### src/rtl/mc_pkg.sv
// mc_pkg: opcode/funct constants, ALU and PC-source encodings, controller state and decode types.
package mc_pkg;
  localparam logic [5:0] OP_R = 6'h00, OP_ADDI = 6'h08, OP_ANDI = 6'h0C, OP_ORI = 6'h0D;
  localparam logic [5:0] OP_LW = 6'h23, OP_SW = 6'h2B, OP_BEQ = 6'h04, OP_BNE = 6'h05, OP_J = 6'h02;
  localparam logic [5:0] FN_ADD = 6'h20, FN_SUB = 6'h22, FN_AND = 6'h24, FN_OR = 6'h25;
  localparam logic [1:0] ALU_ADD = 2'b00, ALU_SUB = 2'b01, ALU_AND = 2'b10, ALU_OR = 2'b11;
  localparam logic [1:0] PC_4 = 2'b00, PC_BR = 2'b01, PC_J = 2'b10;
  typedef enum logic [2:0] {S_IF, S_ID, S_EX, S_MEM, S_WB, S_TRAP} state_t;
  typedef enum logic [2:0] {C_ILL, C_R, C_IMM, C_LW, C_SW, C_BEQ, C_BNE, C_J} cls_t;
  typedef struct packed {
    logic       regrt;
    logic       se;
    logic       aluqb;
    logic [1:0] aluc;
    logic       reg2reg;
  } dec_t;
endpackage

### src/rtl/mc_decode.sv
// mc_decode: combinational Op/Func decode into instruction class and datapath select signals.
module mc_decode
  import mc_pkg::*;
(
  input  logic [5:0] op_i,
  input  logic [5:0] func_i,
  output cls_t       cls_o,
  output dec_t       dec_o,
  output logic       legal_o
);
  always_comb begin
    cls_o = C_ILL;
    case (op_i)
      OP_R: cls_o = func_i inside {FN_ADD, FN_SUB, FN_AND, FN_OR} ? C_R : C_ILL;
      OP_ADDI, OP_ANDI, OP_ORI: cls_o = C_IMM;
      OP_LW: cls_o = C_LW;
      OP_SW: cls_o = C_SW;
      OP_BEQ: cls_o = C_BEQ;
      OP_BNE: cls_o = C_BNE;
      OP_J: cls_o = C_J;
      default: ;
    endcase
    dec_o.regrt = cls_o inside {C_IMM, C_LW, C_SW};
    dec_o.se = cls_o inside {C_LW, C_SW, C_BEQ, C_BNE} || (cls_o == C_IMM && op_i == OP_ADDI);
    dec_o.aluqb = cls_o inside {C_R, C_BEQ, C_BNE};
    dec_o.aluc = cls_o == C_R ? (func_i == FN_SUB ? ALU_SUB : func_i == FN_AND ? ALU_AND :
                                 func_i == FN_OR ? ALU_OR : ALU_ADD)
               : cls_o == C_IMM ? (op_i == OP_ANDI ? ALU_AND : op_i == OP_ORI ? ALU_OR : ALU_ADD)
               : cls_o inside {C_BEQ, C_BNE} ? ALU_SUB : ALU_ADD;
    dec_o.reg2reg = cls_o == C_LW;
  end
  assign legal_o = cls_o != C_ILL;
endmodule

### src/rtl/multicycle_ctrl.sv
// multicycle_ctrl: IF/ID/EX/MEM/WB sequencer sharing one memory port, with timeout and sticky error flags.
module multicycle_ctrl
  import mc_pkg::*;
#(
  parameter int MEM_TIMEOUT = 16,
  parameter int RET_W = 32
) (
  input  logic             Clk,
  input  logic             Clrn,
  input  logic [5:0]       Op,
  input  logic [5:0]       Func,
  input  logic             Z,
  input  logic             Mem_rdy,
  output logic             Mem_req,
  output logic             Iord,
  output logic             Wmem,
  output logic             Irwr,
  output logic             Pcwr,
  output logic [1:0]       Pcsrc,
  output logic             Regrt,
  output logic             Se,
  output logic             Aluqb,
  output logic [1:0]       Aluc,
  output logic             Wreg,
  output logic             Reg2reg,
  output logic             Illegal,
  output logic             Bus_err,
  output logic [RET_W-1:0] Retired
);
  localparam int WW = $clog2(MEM_TIMEOUT + 1) + 1;
  localparam logic [WW-1:0] TLIM = WW'(MEM_TIMEOUT - 1);
  state_t state_q;
  logic run_q, ill_q, berr_q;
  logic [WW-1:0] wait_q;
  logic [RET_W-1:0] ret_q;
  cls_t cls;
  dec_t dec;
  logic legal, req, done, tout, br, retire;
  mc_decode u_dec (.op_i(Op), .func_i(Func), .cls_o(cls), .dec_o(dec), .legal_o(legal));
  // run_q holds requests off until the first edge after reset release
  always_comb begin
    req = run_q && (state_q == S_IF || state_q == S_MEM);
    done = req && Mem_rdy;
    tout = req && !Mem_rdy && MEM_TIMEOUT != 0 && wait_q == TLIM;
    br = cls == C_BEQ || cls == C_BNE;
    retire = (state_q == S_ID && cls == C_J) || (state_q == S_EX && br) ||
             (state_q == S_MEM && done && cls == C_SW) || state_q == S_WB;
    Mem_req = req;
    Iord = req && state_q == S_MEM;
    Wmem = Iord && cls == C_SW;
    Irwr = done && state_q == S_IF;
    Pcwr = Irwr || (state_q == S_ID && cls == C_J) ||
           (state_q == S_EX && ((cls == C_BEQ && Z) || (cls == C_BNE && !Z)));
    Pcsrc = state_q == S_ID && cls == C_J ? PC_J : state_q == S_EX && br ? PC_BR : PC_4;
    {Regrt, Se, Aluqb, Aluc, Reg2reg} = state_q != S_IF && state_q != S_TRAP ? dec : '0;
    Wreg = state_q == S_WB;
    Illegal = ill_q;
    Bus_err = berr_q;
    Retired = ret_q;
  end
  always_ff @(posedge Clk or negedge Clrn)
    if (!Clrn) begin
      state_q <= S_IF;
      run_q <= 1'b0;
      wait_q <= '0;
      ret_q <= '0;
      ill_q <= 1'b0;
      berr_q <= 1'b0;
    end else begin
      run_q <= 1'b1;
      wait_q <= req && !Mem_rdy ? wait_q + 1'b1 : '0;
      if (retire) ret_q <= ret_q + 1'b1;
      if (tout) begin
        state_q <= S_TRAP;
        berr_q <= 1'b1;
      end else
        case (state_q)
          S_IF: if (done) state_q <= S_ID;
          S_ID:
            if (!legal) begin
              state_q <= S_TRAP;
              ill_q <= 1'b1;
            end else state_q <= cls == C_J ? S_IF : S_EX;
          S_EX: state_q <= br ? S_IF : cls == C_LW || cls == C_SW ? S_MEM : S_WB;
          S_MEM: if (done) state_q <= cls == C_SW ? S_IF : S_WB;
          S_WB: state_q <= S_IF;
          default: ;
        endcase
    end
endmodule

### config.mk
export PLATFORM = ihp-sg13g2
export DESIGN_NAME = multicycle_ctrl
export DESIGN_NICKNAME = d
export VERILOG_FILES = /design/src/rtl/mc_pkg.sv /design/src/rtl/mc_decode.sv /design/src/rtl/multicycle_ctrl.sv
export SDC_FILE = /design/constraint.sdc
export NUM_CORES = 1
export LEC_CHECK = 0
export BUFFER_PORTS_ARGS = -buffer_cell sg13g2_buf_2
export CAP_MARGIN = 20
export CORE_ASPECT_RATIO = 0.5
export CORE_UTILIZATION = 55
export CTS_BUF_LIST = sg13g2_buf_2 sg13g2_buf_4 sg13g2_buf_8
export DETAILED_ROUTE_END_ITERATION = 8
export GPL_ROUTABILITY_DRIVEN = 0
export PLACE_DENSITY_LB_ADDON = 0.05
export SYNTH_ARGS = -nofsm -noshare
export SYNTH_HDL_FRONTEND = slang
export SYNTH_SLANG_ARGS = --single-unit
### constraint.sdc
create_clock -name Clk -period 2 [get_ports Clk]
set_clock_uncertainty 0.05 [all_clocks]
set_input_delay 0.4 -clock Clk [delete_from_list [all_inputs] [get_ports Clk]]
set_output_delay 0.4 -clock Clk [all_outputs]
set_load 0.05 [all_outputs]
After elaboration in Yosys (flattened, before gate mapping)

Index checks and enable logic that the tools add are counted.

Output and inout bits: 48
Bits of input ports: 16
Flip-flop bits (word level): 44

Equality and inequality tests: 27
Bitwise gates (word level): 2
Add/subtract/negate cells: 2
Muxes and demuxes: 23
Reduce and logical (&&, ||, !) cells: 41

Operator list:

| cell                    | count |
|---|---|
| $eq A6 B6 Y1 const B    | 6 |
| $add A32 B1 Y32 const B | 1 |
| $eq A6 B4 Y1 const B    | 4 |
| $mux W3                 | 7 |
| $pmux W3 S7             | 1 |
| $mux W2                 | 9 |
| $logic_and A1 B1 Y1     | 16 |
| $eq A3 B3 Y1 const B    | 5 |
| $pmux W3 S5             | 1 |
| $eq A3 B2 Y1 const B    | 4 |
| $eq A6 B3 Y1 const B    | 2 |
| $mux W6                 | 2 |
| $reduce_bool A3 Y1      | 4 |
| $logic_or A1 B1 Y1      | 10 |
| $ne A3 B3 Y1 const B    | 3 |
| $reduce_bool A4 Y1      | 2 |
| $add A6 B1 Y6 const B   | 1 |
| $eq A3 B1 Y1 const B    | 2 |
| $eq A6 B2 Y1 const B    | 1 |
| $logic_not A6 Y1        | 1 |
| $reduce_and A3 Y1       | 2 |
| $reduce_bool A6 Y1      | 1 |
| $logic_not A3 Y1        | 1 |
| $mux W1                 | 3 |
| other kinds (4)         | 6 |

Depth between registers and ports, before layout

Gate-level depths: netlist of the first run.

Depth in word-level cells: 10
Depth in mapped cells: 8
Mapped depth without buffers: 6

Cells and area by module

Synthesis of the first run repeated with hierarchy kept, for this count alone.

Cells, all modules: 292
Area total of the unflattened synthesis: 4715.5 um2

Modules (own cells, without submodules):

| module          | instances | area an instance (um2) | cells each |
|---|---|---|---|
| multicycle_ctrl | 1         | 4174.9                 | 238 |
| mc_decode       | 1         | 540.6                  | 54 |

Worst setup path after synthesis of the first run

No wires, ideal clock.

Path type: input to output
Start point: in Op[2]
End point: out Wmem
Path buffers: 0
Slack: 0.134 ns
Stages on the path: 4
Arrival time: 1.416 ns
Cell sequence: nand2b_1 nor2_1 nand2b_1 nor4_1

Cells in the longest elaborated chain, start to end: 5
Elaborated cells on any way between the ends: 13
Those cells by class: eq/ne: 9; mux: 1; reduce/logical: 3

Ends and longest elaborated chain:

| what                  | RTL line              | RTL |
|---|---|---|
| from (decl)           | multicycle_ctrl.sv:10 | `input logic [5:0] Op,` |
| $eq A6 B4 Y1          | mc_decode.sv:13       | `case (op_i)` |
| $reduce_or A3 Y1      | mc_decode.sv:13       |  |
| $pmux W3 S7 *         | mc_decode.sv:13       |  |
| $eq A3 B3 Y1 *        | multicycle_ctrl.sv:50 | `Wmem = Iord && cls == C_SW;` |
| $logic_and A1 B1 Y1 * | multicycle_ctrl.sv:50 |  |
| to (decl)             | multicycle_ctrl.sv:16 | `output logic Wmem,` |

Every way passes the cells marked *; elsewhere a longest branch is shown, timed or not.

Final worst setup path of the first run

Start point: reg state_q[0]
End point: out Regrt

Cells in the longest elaborated chain, start to end: 3
Elaborated cells on any way between the ends: 4
Those cells by class: eq/ne: 1; mux: 1; reduce/logical: 2

Ends and longest elaborated chain:

| what                                                      | RTL line              | RTL |
|---|---|---|
| from (decl)                                               | multicycle_ctrl.sv:32 | `state_t state_q;` |
| from (signal assigned)                                    | multicycle_ctrl.sv:83 | `end else state_q <= cls == C_J ? S_IF : S_EX;` |
| from (signal assigned)                                    | multicycle_ctrl.sv:84 | `S_EX: state_q <= br ? S_IF : cls == C_LW \|\| cls == C_SW ? S_MEM : S_WB;` |
| from (signal assigned)                                    | multicycle_ctrl.sv:85 | `S_MEM: if (done) state_q <= cls == C_SW ? S_IF : S_WB;` |
| $ne A3 B3 Y1 / $reduce_bool A3 Y1 (equally long branches) | multicycle_ctrl.sv:55 | `{Regrt, Se, Aluqb, Aluc, Reg2reg} = state_q != S_IF && state_q != S_TRAP ? dec : '0;` |
| $logic_and A1 B1 Y1 *                                     | multicycle_ctrl.sv:55 |  |
| $mux W6 *                                                 | multicycle_ctrl.sv:55 |  |
| to (decl)                                                 | multicycle_ctrl.sv:20 | `output logic Regrt,` |

Marked as above.

==> results of run 1 <==
## power by group through the flow
stage / sequential, mW / clock [mW] / combinational [mW]
6_report: 1.39 / 0.368 / 0.531
3_5_place_dp: 1.40 / 0 / 0.528
3_3_place_gp: 1.40 / 0 / 0.517
2_1_floorplan: 1.48 / 0 / 0.278
5_1_grt: 1.39 / 0.409 / 0.573
4_1_cts: 1.38 / 0.381 / 0.531
## final timing paths
path | to | slack (ns) | cells past startpoint | start
setup / recovery | Regrt | 0.18 | 5 | state_q[0]
hold / removal | Retired[31] | 0.23 | 1 | Retired[31]
setup reg to reg | Retired[13] | 0.37 | 7 | state_q[1]
hold reg to reg | Retired[31] | 0.23 | 1 | Retired[31]
max in group asynchronous | Retired[26] | 1.04 | 3 | Clrn
min in group asynchronous | state_q[0] | 0.36 | 1 | Clrn
## through the flow
stage          power, mW  area [um2]  hold slack [ns]  utilization [%]
4_1_cts             2.30        5140            0.234             67.8
3_5_place_dp        1.93        4980            0.217             65.8
6_report            2.28        5140            0.229             67.8
3_3_place_gp        1.91        4980            0.215             65.8
5_1_grt             2.37        5140            0.247             67.8
2_1_floorplan       1.76        4350            0.233                -
## layer usage
| layer | track usage [%] | up-vias | wire length (um) |
|---|---|---|---|
| Metal1 | - | 1110 | - |
| Metal2 | 18.8 | 951 | 4360 |
| Metal3 | 12.6 | 27 | 4040 |
| Metal4 | 0 | 0 | 112 |
| Metal5 | 0 | - | 0 |
## worst max-delay path: cells and delay by family, from the launching register on
| kind | cells | cell delay (ns) |
|---|---|---|
| buffers and inverters | 2 | 0.34 |
| DFF | 1 | 0.26 |
| and+or+nand+nor | 3 | 0.54 |
## cells by family after synthesis
kind of cell	Yosys count	synth area share, %
and+or+nand+nor	134	28.0
other	1	0.167
xor gates and xnor gates	38	12.7
buffers and inverters	18	2.50
AOI/OAI and AO/OA	29	6.63
DFF	44	49.6
muxes	1	0.417
## registers in the layout, indices dropped and copies added, names as in the netlist
| register | flops |
|---|---|
| Bus_err | 1 |
| Illegal | 1 |
| Retired | 32 |
| run_q | 1 |
| wait_q | 6 |
| state_q | 3 |
## Yosys cell counts (all sizes together)
cell / number
dfrbpq: 44
xnor2: 30
nand2: 29
nor2: 23
nor3: 19
nand3: 15
inv: 14
a21oi: 12
o21ai: 10
nand2b: 9
nand4: 9
xor2: 8
and4: 7
nor4: 7
and2: 6
a22oi: 4
buf: 4
nor2b: 4
or2: 3
a21o: 2
and3: 2
a221oi: 1
mux2: 1
or3: 1
tiehi: 1
## cells in the final DEF, fill, tap and decap left out, types with 10 or more instances in the layout
master / instances
a21oi_1: 11
buf_2: 64
dfrbpq_1: 44
inv_1: 18
nand2_1: 29
nand3_1: 15
nor2_1: 23
nor3_1: 18
o21ai_1: 10
xnor2_1: 30
## cell type report
| class | count | share of cell area (%) |
|---|---|---|
| Multi-Input combinational cell | 202 | 40.4 |
| Timing Repair Buffer | 74 | 13.0 |
| Sequential cell | 44 | 42.0 |
| Clock inverter | 4 | 0.424 |
| Inverter | 14 | 1.48 |
| Clock buffer | 9 | 2.54 |
| Tie cell | 1 | 0.141 |
==> impl_metrics.xml, run 1 <==
<?xml version="1.0" encoding="UTF-8"?>
<metrics>
  <group name="critical_path">
    <metric name="worstPathMaxFanout" unit="">8</metric>
    <metric name="path_cells" unit="">buf_1 &gt; nor2_1 &gt; nor3_1 &gt; nor3_1 &gt; buf_2</metric>
    <metric name="cp.arrival" unit="ns">1.37</metric>
    <metric name="crit_path_start_kind" unit="">flop</metric>
    <metric name="timing.critical_path.mode_cell" unit="">nor3_1</metric>
    <metric name="worst-endpoint-required" unit="ns">1.55</metric>
    <metric name="crit_path_end_kind" unit="">output port</metric>
    <metric name="worst_path_largest_cell_delay" unit="ns">0.35</metric>
    <metric name="timing.critical_path.slowest_stage_cell" unit="">nor3_1</metric>
    <metric name="critPathKind" unit="">reg -&gt; out</metric>
  </group>
  <group name="clock_network">
    <metric name="cts_resized" unit="">0</metric>
    <metric name="post_cts_setup_inserts" unit="">0</metric>
    <metric name="hold_buffers" unit="">0</metric>
    <metric name="clk_path_buf_depth" unit="">2</metric>
    <metric name="tritoncts_num_sinks" unit="">44</metric>
    <metric name="post_cts_clock_slew_at_the_launch_and_capture_registers_of_the_worst_setup_and_hold_paths" unit="ns">0.05</metric>
    <metric name="cts_htree_levels" unit="">3</metric>
    <metric name="clk_latency" unit="ns">0.23</metric>
    <metric name="cts_tree" unit="">done</metric>
    <metric name="cts_root_buffer" unit="">buf_4</metric>
    <metric name="cts_made_buffers" unit="">9</metric>
  </group>
  <group name="global_route">
    <metric name="number_of_antenna_violations_at_the_first_check_in_global_routing" unit="">0</metric>
    <metric name="grt_pass1_wl" unit="um">13700</metric>
    <metric name="first_global_vias" unit="">2208</metric>
    <metric name="pin_count_of_the_biggest_net_entering_global_routing" unit="">9</metric>
    <metric name="grtUsageTotal" unit="%">7.64</metric>
    <metric name="global_route.overflow_total" unit="">0</metric>
  </group>
  <group name="sta">
    <metric name="drv_fanout" unit="">0</metric>
    <metric name="finalSetupTns" unit="ns">0</metric>
    <metric name="worstMarginPinSlew" unit="ns">0.411</metric>
    <metric name="final_min_period_over_clock_period" unit="%">90.9</metric>
    <metric name="min_period" unit="ns">1.82</metric>
    <metric name="rsz_0062_raised_after_global_routing" unit="">false</metric>
    <metric name="fmax" unit="MHz">550</metric>
    <metric name="max_slew_margin" unit="%">83.6</metric>
    <metric name="finalHoldViolCount" unit="">0</metric>
    <metric name="setup_viol" unit="">0</metric>
    <metric name="finalMaxSlewViolations" unit="">0</metric>
    <metric name="layout_setup_ws" unit="ns">0.182</metric>
  </group>
  <group name="floorplan">
    <metric name="floorplan.rows" unit="">16</metric>
    <metric name="floorplan.core_area" unit="mm2">0.00758</metric>
    <metric name="die_height" unit="um">97.9</metric>
    <metric name="chipWidth" unit="um">161</metric>
    <metric name="n_tap_cell" unit="">0</metric>
    <metric name="floorplan.io_pins" unit="">64</metric>
    <metric name="die_area" unit="mm2">0.0157</metric>
    <metric name="initial_core_util" unit="%">57.4</metric>
  </group>
  <group name="synth">
    <metric name="netlist_top_cells_area" unit="">dfrbpq_1, xnor2_1, nand2_1, nor2_1, nor3_1</metric>
    <metric name="yosysSeqAreaShare" unit="%">49.6</metric>
    <metric name="top_cell_type_s_share_of_synthesized_area" unit="%">49.6</metric>
    <metric name="ys_warn_count" unit="">1</metric>
    <metric name="postSynthCellCount" unit="">265</metric>
    <metric name="synth.ff_latch_count" unit="">44</metric>
    <metric name="post_synth.cell_area_avg" unit="um2">16.4</metric>
    <metric name="synth_fp_nets" unit="">281</metric>
    <metric name="synth_cell_types" unit="">30</metric>
    <metric name="synth.largest_area_cell" unit="">dfrbpq_1</metric>
    <metric name="netlist_area" unit="mm2">0.00435</metric>
  </group>
  <group name="outcome">
    <metric name="run_status" unit="">finished, final reports clean</metric>
  </group>
  <group name="place">
    <metric name="count_of_placed_standard_cells_including_taps" unit="">335</metric>
    <metric name="place_ws" unit="ns">0.167</metric>
    <metric name="io_buffers" unit="">63</metric>
    <metric name="place_hpwl" unit="um">6750</metric>
  </group>
  <group name="cells_and_area">
    <metric name="fin_cells" unit="">348</metric>
    <metric name="multi_input_area" unit="mm2">0.00208</metric>
    <metric name="flow.area_growth_from_synthesis" unit="%">18.2</metric>
    <metric name="ff_latch_area" unit="mm2">0.00216</metric>
    <metric name="fillCellCount" unit="">376</metric>
    <metric name="final_layout_size_suffix_gt1_share" unit="%">22.4</metric>
    <metric name="diodes" unit="">0</metric>
    <metric name="nNetsFinal" unit="">362</metric>
  </group>
  <group name="power">
    <metric name="power.net_switching" unit="mW">0.639</metric>
    <metric name="vdd.ir_drop.worst" unit="mV">4.50</metric>
    <metric name="leakage" unit="nW">179</metric>
    <metric name="netSwitchingFraction" unit="%">28.0</metric>
    <metric name="power.clock.fraction" unit="%">16.1</metric>
    <metric name="power.internal" unit="mW">1.65</metric>
    <metric name="pwr_density_cell" unit="mW/mm2">445</metric>
    <metric name="seq_power_share" unit="%">60.6</metric>
    <metric name="comb_power_share" unit="%">23.3</metric>
  </group>
  <group name="route">
    <metric name="drt_first_iter_violations" unit="">171</metric>
    <metric name="drt_total_wl" unit="um">8510</metric>
    <metric name="drt-vias-per-instance" unit="">6.00</metric>
    <metric name="drc" unit="">0</metric>
    <metric name="routed_wire_length_per_instance" unit="um">24.4</metric>
    <metric name="detailroute.via_count" unit="">2088</metric>
    <metric name="detail-route-antenna-nets" unit="">0</metric>
    <metric name="drt_pass1_iterations" unit="">4</metric>
  </group>
  <group name="worst_hold_path">
    <metric name="hold_path.class" unit="">reg -&gt; reg</metric>
  </group>
  <group name="flow_run">
    <metric name="maxCapViolCount" unit="">0</metric>
  </group>
</metrics>
(Power assumes the default switching activity.)
==> inputs of run 2 (changes only) <==
BUFFER_PORTS_ARGS = -buffer_cell sg13g2_buf_4   (was -buffer_cell sg13g2_buf_2)
CTS_CLUSTER_SIZE = 4   (was unset)
==> impl_metrics.xml, run 2 (synthesis gave the netlist of run 1 again) <==
<?xml version="1.0" encoding="UTF-8"?>
<metrics>
  <group name="worst_hold_path">
    <metric name="hold_path.class" unit="">reg -&gt; reg</metric>
    <metric name="hold-path-cell-count" unit="">1</metric>
    <metric name="hold_end" unit="">Retired[31]</metric>
    <metric name="hp-start" unit="">Retired[31]</metric>
  </group>
  <group name="critical_path">
    <metric name="crit_path_start_kind" unit="">flop</metric>
    <metric name="regToRegStartpoint" unit="">Retired[11]</metric>
    <metric name="rr_endpoint" unit="">Retired[28]</metric>
    <metric name="timing.critical_path.mode_cell" unit="">nor2_1</metric>
    <metric name="timing.critical_path.slowest_stage_cell" unit="">nor3_1</metric>
    <metric name="worst_path_largest_cell_delay" unit="ns">0.33</metric>
    <metric name="critical_path_buf_inv_count" unit="">2</metric>
    <metric name="worst_r2r_path_depth" unit="">6</metric>
    <metric name="path_delay_family" unit="">simple AND/OR/NAND/NOR gates</metric>
    <metric name="worst-endpoint-required" unit="ns">1.55</metric>
    <metric name="crit_path_end_kind" unit="">output port</metric>
    <metric name="critPathKind" unit="">reg -&gt; out</metric>
    <metric name="regToRegSetupSlack" unit="ns">0.40</metric>
    <metric name="cp.arrival" unit="ns">1.32</metric>
    <metric name="worstPathMaxFanout" unit="">8</metric>
    <metric name="path_cells" unit="">buf_1 &gt; nor2_1 &gt; nor3_1 &gt; nor2_1 &gt; buf_4</metric>
  </group>
  <group name="outcome">
    <metric name="run_status" unit="">finished, final reports clean</metric>
  </group>
  <group name="sta">
    <metric name="fmax" unit="MHz">564</metric>
    <metric name="min_period" unit="ns">1.77</metric>
    <metric name="finalMaxSlewViolations" unit="">0</metric>
    <metric name="worstMarginPinSlew" unit="ns">0.391</metric>
    <metric name="max_slew_margin" unit="%">84.4</metric>
    <metric name="setup_viol" unit="">0</metric>
    <metric name="finalHoldViolCount" unit="">0</metric>
    <metric name="final_min_period_over_clock_period" unit="%">88.6</metric>
    <metric name="finalSetupTns" unit="ns">0</metric>
    <metric name="rsz_0062_raised_after_global_routing" unit="">false</metric>
    <metric name="layout_setup_ws" unit="ns">0.228</metric>
    <metric name="drv_fanout" unit="">0</metric>
  </group>
  <group name="clock_network">
    <metric name="cts_made_buffers" unit="">9</metric>
    <metric name="post_cts_clock_slew_at_the_launch_and_capture_registers_of_the_worst_setup_and_hold_paths" unit="ns">0.04</metric>
    <metric name="cts_resized" unit="">0</metric>
    <metric name="cts_tree" unit="">done</metric>
    <metric name="post_cts_setup_inserts" unit="">0</metric>
    <metric name="clk_path_buf_depth" unit="">2</metric>
    <metric name="hold_buffers" unit="">0</metric>
    <metric name="clk_latency" unit="ns">0.22</metric>
    <metric name="tritoncts_num_sinks" unit="">44</metric>
    <metric name="cts_htree_levels" unit="">3</metric>
    <metric name="cts_root_buffer" unit="">buf_4</metric>
  </group>
  <group name="power">
    <metric name="vdd.ir_drop.worst" unit="mV">4.32</metric>
    <metric name="fin_total_pwr" unit="mW">2.32</metric>
    <metric name="pwr_density_cell" unit="mW/mm2">424</metric>
    <metric name="leakage" unit="nW">170</metric>
  </group>
  <group name="floorplan">
    <metric name="die_height" unit="um">97.9</metric>
    <metric name="floorplan.core_area" unit="mm2">0.00758</metric>
    <metric name="initial_core_util" unit="%">57.4</metric>
    <metric name="n_tap_cell" unit="">0</metric>
    <metric name="chipWidth" unit="um">161</metric>
    <metric name="floorplan.rows" unit="">16</metric>
    <metric name="die_area" unit="mm2">0.0157</metric>
    <metric name="floorplan.io_pins" unit="">64</metric>
  </group>
  <group name="global_route">
    <metric name="grt_pass1_wl" unit="um">12800</metric>
    <metric name="number_of_antenna_violations_at_the_first_check_in_global_routing" unit="">0</metric>
    <metric name="grtUsageTotal" unit="%">7.18</metric>
    <metric name="first_global_vias" unit="">2041</metric>
    <metric name="pin_count_of_the_biggest_net_entering_global_routing" unit="">9</metric>
    <metric name="global_route.overflow_total" unit="">0</metric>
  </group>
  <group name="cells_and_area">
    <metric name="largest_register_ffs" unit="">32</metric>
    <metric name="flow.area_growth_from_synthesis" unit="%">25.8</metric>
    <metric name="layout.core_utilization" unit="%">72.2</metric>
    <metric name="mostFrequentLayoutCells" unit="">buf_4, dfrbpq_1, xnor2_1</metric>
    <metric name="mostFrequentLayoutCell" unit="">buf_4</metric>
    <metric name="diodes" unit="">0</metric>
    <metric name="final_layout_size_suffix_gt1_share" unit="%">22.1</metric>
    <metric name="multi_input_area" unit="mm2">0.00208</metric>
    <metric name="fillCellCount" unit="">345</metric>
    <metric name="nNetsFinal" unit="">363</metric>
    <metric name="ff_latch_area" unit="mm2">0.00216</metric>
  </group>
  <group name="place">
    <metric name="place_hpwl" unit="um">6530</metric>
    <metric name="io_buffers" unit="">63</metric>
    <metric name="place_ws" unit="ns">0.215</metric>
  </group>
  <group name="route">
    <metric name="drt_first_iter_violations" unit="">112</metric>
    <metric name="drt_total_wl" unit="um">8060</metric>
    <metric name="drc" unit="">0</metric>
    <metric name="metal3_length" unit="um">3900</metric>
    <metric name="drt_pass1_iterations" unit="">4</metric>
    <metric name="metal4_length" unit="um">117</metric>
    <metric name="detailroute.via_count" unit="">2034</metric>
    <metric name="routed_wire_length_per_instance" unit="um">23.1</metric>
    <metric name="drt-metal2-wl" unit="um">4040</metric>
    <metric name="drt-vias-per-instance" unit="">5.83</metric>
    <metric name="detail-route-antenna-nets" unit="">0</metric>
  </group>
  <group name="flow_run">
    <metric name="maxCapViolCount" unit="">0</metric>
  </group>
</metrics>
==> run 2: changes by cell type in the layout (fill, tap and decap cells not counted), sizes merged <==
| cell | before | now |
|---|---|---|
| buf | 83 | 84 |
==> run 2: through the flow <==
| step | hold WS, ns | std cells | cell area (um2) |
|---|---|---|---|
| 2_1_floorplan | 0.233 | 265 | 4350 |
| 3_3_place_gp | 0.220 | 336 | 5320 |
| 3_5_place_dp | 0.224 | 336 | 5320 |
| 6_report | 0.234 | 349 | 5470 |
| 5_1_grt | 0.250 | 349 | 5470 |
| 4_1_cts | 0.236 | 349 | 5470 |
==> run 2: report_power, final <==
part	internal [mW]	switching, mW	total, mW
combinational	0.207	0.369	0.576
clock	0.171	0.186	0.357
sequential	1.31	0.0744	1.38
==> run 2: metal layers <==
metal	up-vias	global-route usage, %	part of all wire, %
Metal1	1114	-	-
Metal2	892	16.7	50
Metal3	28	12.5	48
Metal4	0	0	1.5
Metal5	-	0	0
==> run 2: final cells by class <==
cell class	count	share of cell area, %
Inverter	14	1.39
Timing Repair Buffer	75	18.3
Multi-Input combinational cell	202	37.9
Clock inverter	4	0.398
Tie cell	1	0.133
Sequential cell	44	39.4
Clock buffer	9	2.39
==> run 2: worst max path at each step <==
stage                from          end  cells after the start
6_report       state_q[0]      Aluc[1]                      5
4_1_cts        state_q[0]      Aluc[0]                      5
3_5_place_dp        Op[4]   Retired[9]                      8
3_3_place_gp        Op[5]  Retired[28]                      8
2_1_floorplan       Op[2]         Wmem                      4
5_1_grt        state_q[0]      Reg2reg                      5
